**config.mk**
```make
export PLATFORM = ihp-sg13g2
export DESIGN_NAME = rng_range_flat
export DESIGN_NICKNAME = d
export VERILOG_FILES = /design/src/rtl/rng_range_pkg.sv /design/src/rtl/rng_range_if.sv /design/src/rtl/rng_range_rem_iter.sv /design/src/rtl/rng_range.sv /design/src/flat_wrapper.sv
export SDC_FILE = /design/constraint.sdc
export NUM_CORES = 2
export LEC_CHECK = 0
export BUFFER_PORTS_ARGS = -buffer_cell sg13g2_buf_2
export CORE_MARGIN = 20
export CORE_UTILIZATION = 48
export DETAILED_ROUTE_END_ITERATION = 10
export HOLD_SLACK_MARGIN = 0.08
export PLACE_DENSITY = 0.7
export RECOVER_POWER = 100
export SLEW_MARGIN = 10
export SYNTH_ARGS = -nofsm -noshare
export SYNTH_HDL_FRONTEND = slang
export SYNTH_HIERARCHICAL = 1
export SYNTH_SLANG_ARGS = --single-unit
```
**constraint.sdc**
```tcl
create_clock -name clk -period 4.5 [get_ports clk]
set_clock_uncertainty 0.1 [all_clocks]
set_input_delay 0.45 -clock clk [delete_from_list [all_inputs] [get_ports clk]]
set_output_delay 0.45 -clock clk [all_outputs]
set_load 0.1 [all_outputs]
```
**src/rtl/rng_range_pkg.sv**
```systemverilog
// Shared widths, FSM state type and the restoring-division step for rng_range.
package rng_pkg;
  localparam int RNG_W   = 32;
  localparam int BOUND_W = 16;

  typedef enum logic [1:0] {IDLE, THRESH, DRAW, DONE} rr_state_t;
  typedef logic [BOUND_W-1:0] thr_t;

  // One restoring step: shift in the next dividend bit, subtract when it fits.
  // r < d on entry, so the partial remainder never exceeds 2d-1 and the
  // result always fits back into 16 bits.
  function automatic logic [15:0] rem_step(input logic [15:0] r,
                                           input logic        b,
                                           input logic [15:0] d);
    logic [16:0] t;
    t = {r, b};
    if (t >= {1'b0, d}) t = t - {1'b0, d};
    return t[15:0];
  endfunction
endpackage

```
**src/rtl/rng_range_if.sv**
```systemverilog
// Request/response handshake between a bound requester and rng_range.
interface rng_range_if;
  import rng_pkg::*;

  logic               req_valid;
  logic               req_ready;
  logic [BOUND_W-1:0] req_bound;
  logic               resp_valid;
  logic               resp_ready;
  logic [BOUND_W-1:0] resp_value;

  modport master (output req_valid, req_bound, resp_ready,
                  input  req_ready, resp_valid, resp_value);
  modport slave  (input  req_valid, req_bound, resp_ready,
                  output req_ready, resp_valid, resp_value);
endinterface

```
**src/rtl/rng_range_rem_iter.sv**
```systemverilog
// Iterative restoring remainder: 32-bit dividend mod 16-bit divisor.
// The first quotient bit is resolved on the start edge, so the remainder is
// final 32 cycles after start and done pulses in that cycle.
module rem_iter
  import rng_pkg::*;
(
  input  logic        clk,
  input  logic        reset,
  input  logic        start,
  input  logic [31:0] dividend,
  input  logic [15:0] divisor,
  output logic        busy,
  output logic        done,
  output logic [15:0] rem
);
  logic [31:0] dvd_q;
  logic [15:0] dsr_q;
  logic [15:0] rem_q;
  logic [4:0]  cnt_q;
  logic        busy_q;
  logic        done_q;

  // Load and take step 1 on start, then one step per cycle until step 32.
  always_ff @(posedge clk) begin
    if (reset) begin
      dvd_q  <= '0;
      dsr_q  <= '0;
      rem_q  <= '0;
      cnt_q  <= '0;
      busy_q <= 1'b0;
      done_q <= 1'b0;
    end else begin
      done_q <= 1'b0;
      if (start && !busy_q) begin
        rem_q  <= rem_step(16'd0, dividend[31], divisor);
        dvd_q  <= {dividend[30:0], 1'b0};
        dsr_q  <= divisor;
        cnt_q  <= 5'd1;
        busy_q <= 1'b1;
      end else if (busy_q) begin
        rem_q <= rem_step(rem_q, dvd_q[31], dsr_q);
        dvd_q <= {dvd_q[30:0], 1'b0};
        cnt_q <= cnt_q + 5'd1;
        if (cnt_q == 5'd31) begin
          busy_q <= 1'b0;
          done_q <= 1'b1;
        end
      end
    end
  end

  assign busy = busy_q;
  assign done = done_q;
  assign rem  = rem_q;
endmodule

```
**src/rtl/rng_range.sv**
```systemverilog
// Unbiased bounded integers from the PRNG stream (Lemire multiply-and-reject).
// The rejection threshold (2^32 mod N) is computed once per bound and cached.
module rng_range
  import rng_pkg::*;
(
  input  logic             clk,
  input  logic             reset,
  input  logic [RNG_W-1:0] rng,
  rng_range_if.slave       bus,
  output logic [15:0]      reject_cnt
);
  rr_state_t                state_q;
  logic [BOUND_W-1:0]       n_q;
  logic [BOUND_W-1:0]       cached_n_q;
  logic [BOUND_W-1:0]       resp_value_q;
  thr_t                     thr_q;
  logic                     cache_vld_q;
  logic                     req_ready_q;
  logic                     resp_valid_q;
  logic [15:0]              rej_q;

  logic                     req_fire_d;
  logic                     hit_d;
  logic                     div_start_d;
  logic [RNG_W-1:0]         dividend_d;
  logic                     div_busy;
  logic                     div_done;
  logic [15:0]              div_rem;
  logic [RNG_W+BOUND_W-1:0] m_d;
  logic                     accept_d;
  logic [BOUND_W-1:0]       value_d;

  // N==0 needs no threshold; otherwise a matching cached bound skips THRESH.
  assign req_fire_d  = (state_q == IDLE) && bus.req_valid && !div_busy;
  assign hit_d       = (bus.req_bound == '0) ||
                       (cache_vld_q && (bus.req_bound == cached_n_q));
  assign div_start_d = req_fire_d && !hit_d;
  // 2^32 - N, expressed in 32 bits; its remainder mod N equals 2^32 mod N.
  assign dividend_d  = ~{{(RNG_W-BOUND_W){1'b0}}, bus.req_bound} + 32'd1;

  rem_iter u_rem (
    .clk      (clk),
    .reset    (reset),
    .start    (div_start_d),
    .dividend (dividend_d),
    .divisor  (bus.req_bound),
    .busy     (div_busy),
    .done     (div_done),
    .rem      (div_rem)
  );

  // Single-cycle 32x16 product; low word vs threshold decides acceptance.
  assign m_d      = {{BOUND_W{1'b0}}, rng} * {{RNG_W{1'b0}}, n_q};
  assign accept_d = (n_q == '0) ||
                    (m_d[RNG_W-1:0] >= {{(RNG_W-BOUND_W){1'b0}}, thr_q});
  assign value_d  = (n_q == '0) ? rng[BOUND_W-1:0]
                                : m_d[RNG_W+BOUND_W-1:RNG_W];

  // Control FSM with registered handshake outputs, cache and reject counter.
  always_ff @(posedge clk) begin
    if (reset) begin
      state_q      <= IDLE;
      n_q          <= '0;
      cached_n_q   <= '0;
      thr_q        <= '0;
      cache_vld_q  <= 1'b0;
      req_ready_q  <= 1'b1;
      resp_valid_q <= 1'b0;
      resp_value_q <= '0;
      rej_q        <= '0;
    end else begin
      case (state_q)
        IDLE: if (req_fire_d) begin
          n_q         <= bus.req_bound;
          req_ready_q <= 1'b0;
          state_q     <= hit_d ? DRAW : THRESH;
        end
        THRESH: if (div_done) begin
          thr_q       <= div_rem;
          cached_n_q  <= n_q;
          cache_vld_q <= 1'b1;
          state_q     <= DRAW;
        end
        DRAW: begin
          if (accept_d) begin
            resp_value_q <= value_d;
            resp_valid_q <= 1'b1;
            state_q      <= DONE;
          end else if (rej_q != 16'hFFFF) begin
            rej_q <= rej_q + 16'd1;
          end
        end
        DONE: if (bus.resp_ready) begin
          resp_valid_q <= 1'b0;
          req_ready_q  <= 1'b1;
          state_q      <= IDLE;
        end
        default: state_q <= IDLE;
      endcase
    end
  end

  assign bus.req_ready  = req_ready_q;
  assign bus.resp_valid = resp_valid_q;
  assign bus.resp_value = resp_value_q;
  assign reject_cnt     = rej_q;
endmodule

```
**src/flat_wrapper.sv**
```systemverilog
// flat-port wrapper written by rule: the top's interface ports become plain ports
module rng_range_flat import rng_pkg::*;
  (clk, reset, rng, reject_cnt, bus_req_valid, bus_req_bound, bus_resp_ready, bus_req_ready, bus_resp_valid, bus_resp_value);
  rng_range_if bus_i ();
  input  logic clk;
  input  logic reset;
  input  logic [RNG_W-1:0] rng;
  output logic [15:0] reject_cnt;
  input wire logic [$bits(bus_i.req_valid)-1:0] bus_req_valid;
  input wire logic [$bits(bus_i.req_bound)-1:0] bus_req_bound;
  input wire logic [$bits(bus_i.resp_ready)-1:0] bus_resp_ready;
  output wire logic [$bits(bus_i.req_ready)-1:0] bus_req_ready;
  output wire logic [$bits(bus_i.resp_valid)-1:0] bus_resp_valid;
  output wire logic [$bits(bus_i.resp_value)-1:0] bus_resp_value;
  assign bus_i.req_valid = bus_req_valid;
  assign bus_i.req_bound = bus_req_bound;
  assign bus_i.resp_ready = bus_resp_ready;
  assign bus_req_ready = bus_i.req_ready;
  assign bus_resp_valid = bus_i.resp_valid;
  assign bus_resp_value = bus_i.resp_value;
  rng_range u_core (.clk(clk), .reset(reset), .rng(rng), .bus(bus_i), .reject_cnt(reject_cnt));
endmodule
```
After elaboration in Yosys (flattened, before gate mapping)
Cells that the tools add are included.

Register bits: 155. Input bits: 52. Word-level logic and storage cells: 87.

Add/subtract/negate cells: 5. Multipliers: 1. Order comparisons: 3. Equal/unequal tests: 10. Mux-type cells: 25. Bitwise logic cells: 3. Reductions and logical operators: 24.

Operators by type and width (number): 16-bit two-way mux (5); 32-bit two-way mux (2); 32-bit by 16-bit multiplier with 48-bit output (1); 32-bit by 1-bit adder with 32-bit output, second input constant (1); 32-bit by 16-bit >= comparator with 1-bit output (1); 16-bit logical NOT (2); 16-bit NOT with 32-bit output (1); 17-bit by 16-bit >= comparator with 1-bit output (1); 16-bit by 1-bit adder with 16-bit output, second input constant (1); 16-bit == test (1); 1-bit by 16-bit >= comparator with 1-bit output (1); 16-bit inequality test, second input constant (1); 1-bit by 16-bit subtractor with 16-bit output (1); 16-bit subtractor (1); 1-bit two-way mux (10); 2-bit two-way mux (5); 3-bit AND reduction (3); 2-bit case mux with 4 select lines (1); 2-bit AND reduction (3); 2-bit nonzero test (3); 5-bit by 1-bit adder with 5-bit output, second input constant (1); 5-bit == test, second input constant (1); 1-bit logical AND (5); 2-bit == test, second input constant (2); other kinds (11) (17).

Depth between registers and ports, before layout
Depth after elaboration: 7. Gate-level depth with buffers: 40. Gate-level depth less buffers: 27.

By module
The synthesis kept the hierarchy.

Modules (own cells, without submodules): rng_range (times used 1, cells each 4775, area each 52462.1 µm², seq. area each 4164.0 µm²); rem_iter (times used 1, cells each 566, area each 8077.6 µm², seq. area each 3429.2 µm²).

Worst setup path before layout
No wires, ideal clock.

Kind: input port to flip-flop. From: input rng[5]. To: register u_core.rej_q[12] (netlist: u_core/reject_cnt[12]). Arrival: 4359 ps. Required time: 4278 ps. Path slack: -82 ps. Stages: 36. Path buffers: 10. Cell sequence: buf_4 > buf_8 > nand2_1 > xor2_1 > xor2_1 > xnor2_1 > xnor2_1 > buf_2 > mux2_1 > buf_2 > a221oi_1 > or4_1 > buf_1 > nor2_2 > a221oi_1 > buf_4 > nor4_1 > nor4_1 > or2_1 > buf_4 > nor4_2 > nor4_1 > nor4_2 > and2_1 > or3_1 > nor4_2 > nand3_1 > nor4_2 > nand4_1 > buf_4 > nor3_2 > buf_4 > buf_8 > nand3_1 > xor2_1 > nor2_2.

Longest elaborated chain between the ends: 5.

Ends and longest elaborated chain: from (decl) (RTL line flat_wrapper.sv:7) `input logic [RNG_W-1:0] rng;`; 32-bit by 16-bit multiplier with 48-bit output (RTL line rng_range.sv:53) `assign m_d = {{BOUND_W{1'b0}}, rng} * {{RNG_W{1'b0}}, n_q};`; 32-bit by 16-bit >= comparator with 1-bit output (RTL line rng_range.sv:55) `(m_d[RNG_W-1:0] >= {{(RNG_W-BOUND_W){1'b0}}, thr_q});`; 1-bit logical OR (RTL line rng_range.sv:54) `assign accept_d = (n_q == '0) ||`; 1-bit NOT (no line); 3-bit AND reduction (no line); to (signal assigned) (RTL line rng_range.sv:90) `rej_q <= rej_q + 16'd1;`; to (decl) (RTL line rng_range.sv:20) `logic [15:0] rej_q;`.

No other way between the ends. A chain may end at the register's enable or synchronous reset.

Worst setup path after layout
From: register u_core.n_q[5]. To: register u_core.rej_q[12] (netlist: u_core/reject_cnt[12]).

Longest elaborated chain between the ends: 5. Elaborated cells on any way between the ends: 6. Those cells by class: mul (1); order compare (1); bitwise (1); reduce/logical (3).

Ends and longest elaborated chain: from (decl) (RTL line rng_range.sv:13) `logic [BOUND_W-1:0] n_q;`; from (signal assigned) (RTL line rng_range.sv:74) `n_q <= bus.req_bound;`; 32-bit by 16-bit multiplier with 48-bit output (RTL line rng_range.sv:53); 32-bit by 16-bit >= comparator with 1-bit output (RTL line rng_range.sv:55); 1-bit logical OR * (RTL line rng_range.sv:54); 1-bit NOT (no line) *; 3-bit AND reduction (no line) *.

Mark *: on every way between the ends. The rest lies on a longest branch, timed or not.

==> metrics <==
Synth Warn # 5; RSZ-0062 raised after global routing yes; most used flip-flop cell after synthesis dfrbpq_1; deepest clock path buffer count 3; placer congestion estimate 0.494; CP startpoint kind register; drt first pass iters 5; DRT Metal2 WL 77600 um; endpoint class of the critical path register; final hold violations 0; Tap Cells 0; Routed WL per cell 21.5 um; failing checks max-fanout violations, negative setup slack; #FFs+latches synth 155; GR Overflow Total 0; post-synth top area cell xnor2_1; Cell Area, Synth 0.0605 sq mm; Final ANT Viol Nets 0; Setup-failing EPs final 34; Final min period 4.93 ns; setup TNS -10.71 ns; number of distinct library cells after synthesis 39; PnR worst setup slack -0.425 ns; fin nets 6964; critical path class register to register; CTS tree built; CTS buffer count 49; Port Buffers 85; diodes inserted 0; Syn Inst Count 5341; hold_ws 0.196 ns; DR iter-0 viols 2664; via count 40139; area fraction of the dominant cell type after synthesis 16.4%; Filler Cells Inserted 7166; Worst Hold Class register to register; Worst VDD drop 9220 uV; CTS Sinks 155; max-fanout violation count 1; number of remaining DRC errors 0; Die Span X 395 um; Seq/Total Area, Yosys 12.5%; most numerous cell in the Yosys netlist nand2_1; Max Fclk 0.203 GHz; vias in the first global route 36782; CP Data Required Time 4.57 ns; largest net degree at the start of global routing 17; P_leak 3.52 uW; initial antenna violation count 0; starting density of the core 48.6%; synth cell count leaders nand2_1, xnor2_1, o21ai_1, a21oi_1, nor2_1; clock slew at reported path FFs 0.02 ns; Vias/cell 5.80; crit path max-delay cell type xor2_1; die area 0.156 sq mm; Chip Height 395 um; Max-slew headroom 76.6%; routed length on Metal4 10800 um; routed wire length 149000 um; fraction of layout cells with a size suffix above 1 8.13%; Cell Rows 93; Worst Tran Pin Value 0.587 ns; I/O pins 86; Max stage delay on crit path 0.23 ns; Post-Place Worst Slack -0.768 ns; final worst path period share 109%; Metal3 wire len 60200 um; core area 0.125 sq mm; all-layer global routing usage 11.8%; Layout area overhead 23.7%; CP arrival 5.00 ns; Critical Path Most Common Cell xnor2_1; wire length of the first global-routing pass 230000 um; PwrDens 161 mW/mm^2; root buffer cell buf_16; top cells by area, synth xnor2_1, dfrbpq_1, nand2_1, o21ai_1, a21oi_1; outcome complete, but fails checks; Post-DP HPWL 123000 um; worst skew pair latency 0.29 ns; fin. max-slew vios 0; Synth Area per Inst 11.3 sq um; htree depth 5; Max-Cap Viols 0; critical path fanouts, max 7
-- sequential cells by signal, summed over array words and instances, names as in the netlist, 2 cells and up --
register               count
u_core/bus.resp_value     16
u_core/cached_n_q         16
u_core/n_q                16
u_core/reject_cnt         16
u_core/state_q             2
u_core/thr_q              16
u_core/u_rem/cnt_q         5
u_core/u_rem/dsr_q        16
u_core/u_rem/dvd_q        31
u_core/u_rem/rem          16
-- path summary, 6_finish.rpt --
check	cells after the start	endpoint	startpoint	slack [ns]
hold / removal	2	u_core/thr_q[9]	u_core/thr_q[9]	0.20
setup reg to reg	39	u_core/reject_cnt[12]	u_core/n_q[5]	-0.43
setup / recovery	39	u_core/reject_cnt[12]	u_core/n_q[5]	-0.43
hold reg to reg	2	u_core/thr_q[9]	u_core/thr_q[9]	0.20
-- where the power goes --
group	switching [uW]	internal, uW
registers	86.6	2050
logic	4350	3430
clock network	588	1580
-- placed cells by master, fill, tap and decap left out, types with 24 or more instances in the layout --
cell type  netlist  final
a21o_1         130    128
a21oi_1        391    356
a21oi_2          9     44
a221oi_1        64     64
a22oi_1        132    132
and2_1         166    164
and3_1          42     41
buf_1          311   1572
buf_16           8     64
buf_2          110    211
buf_4           44     30
buf_8           87     99
dfrbpq_1       155    148
inv_1          123    128
mux2_1          38     35
nand2_1        993    968
nand2_2          9     34
nand2b_1       135    133
nand3_1        129    129
nand3b_1        25     25
nand4_1        148    148
nor2_1         332    318
nor2b_1         78     75
nor3_1          78     70
nor4_1          32     24
o21ai_1        425    425
or2_1          138    138
or3_1           35     35
or4_1           24     24
tiehi            2    155
xnor2_1        686    686
xor2_1         211    211
-- worst max-delay path, delay by kind of cell, from the launching register on --
kind,cells,cell delay (ns)
flops,1,0.20
compound gates,3,0.48
xor+xnor,7,0.95
buf+inv,14,1.44
simple gates,15,1.63
-- layout make-up --
| type | count | area (sq um) | area share, % |
|---|---|---|---|
| tie cells | 155 | 1120 | 1.50 |
| inverters | 123 | 670 | 0.894 |
| clock inverters | 5 | 27.2 | 0.0363 |
| clock buffers | 49 | 2220 | 2.97 |
| multi-input cells | 4501 | 46500 | 62.0 |
| repair buffers | 1927 | 16800 | 22.4 |
| flip-flops and latches | 155 | 7610 | 10.2 |
-- logic make-up (layout without fill, tap and decap cells) --
family	count (synthesis)	count (layout)	synth area share [%]
other cells	2	155	0.0240
flops	155	155	12.5
buf+inv	683	2104	11.5
compound gates	1152	1152	19.1
simple gates	2413	2413	34.1
mux	39	39	1.20
xor+xnor	897	897	21.5
-- per-layer routing --
layer | up-vias | track usage, % | share of wire, %
Metal5 | - | 0 | 0.12
Metal4 | 17 | 0.512 | 7.2
Metal3 | 1671 | 17.7 | 40
Metal2 | 17585 | 30.5 | 52
Metal1 | 20866 | - | -
-- timing repair --
item | CTS | global route
setup buffers | 88 | 87
gates resized for setup | 72 | 132
pin swaps | 86 | 193
setup endpoints to repair | 34 | 34
hold buffers | 0 | 0
-- through the flow --
step / cells / util [%] / total power (uW) / cell area [sq um]
final: 6915 / 60.1 / 12100 / 74900
after global placement: 6691 / 56.3 / 9240 / 70200
after global routing: 6915 / 60.1 / 12900 / 74900
after floorplan: 5494 / - / 7200 / 61700
after CTS: 6832 / 58.9 / 11800 / 73500
after detailed placement: 6693 / 56.3 / 9460 / 70200
(Power assumes the default switching activity.)
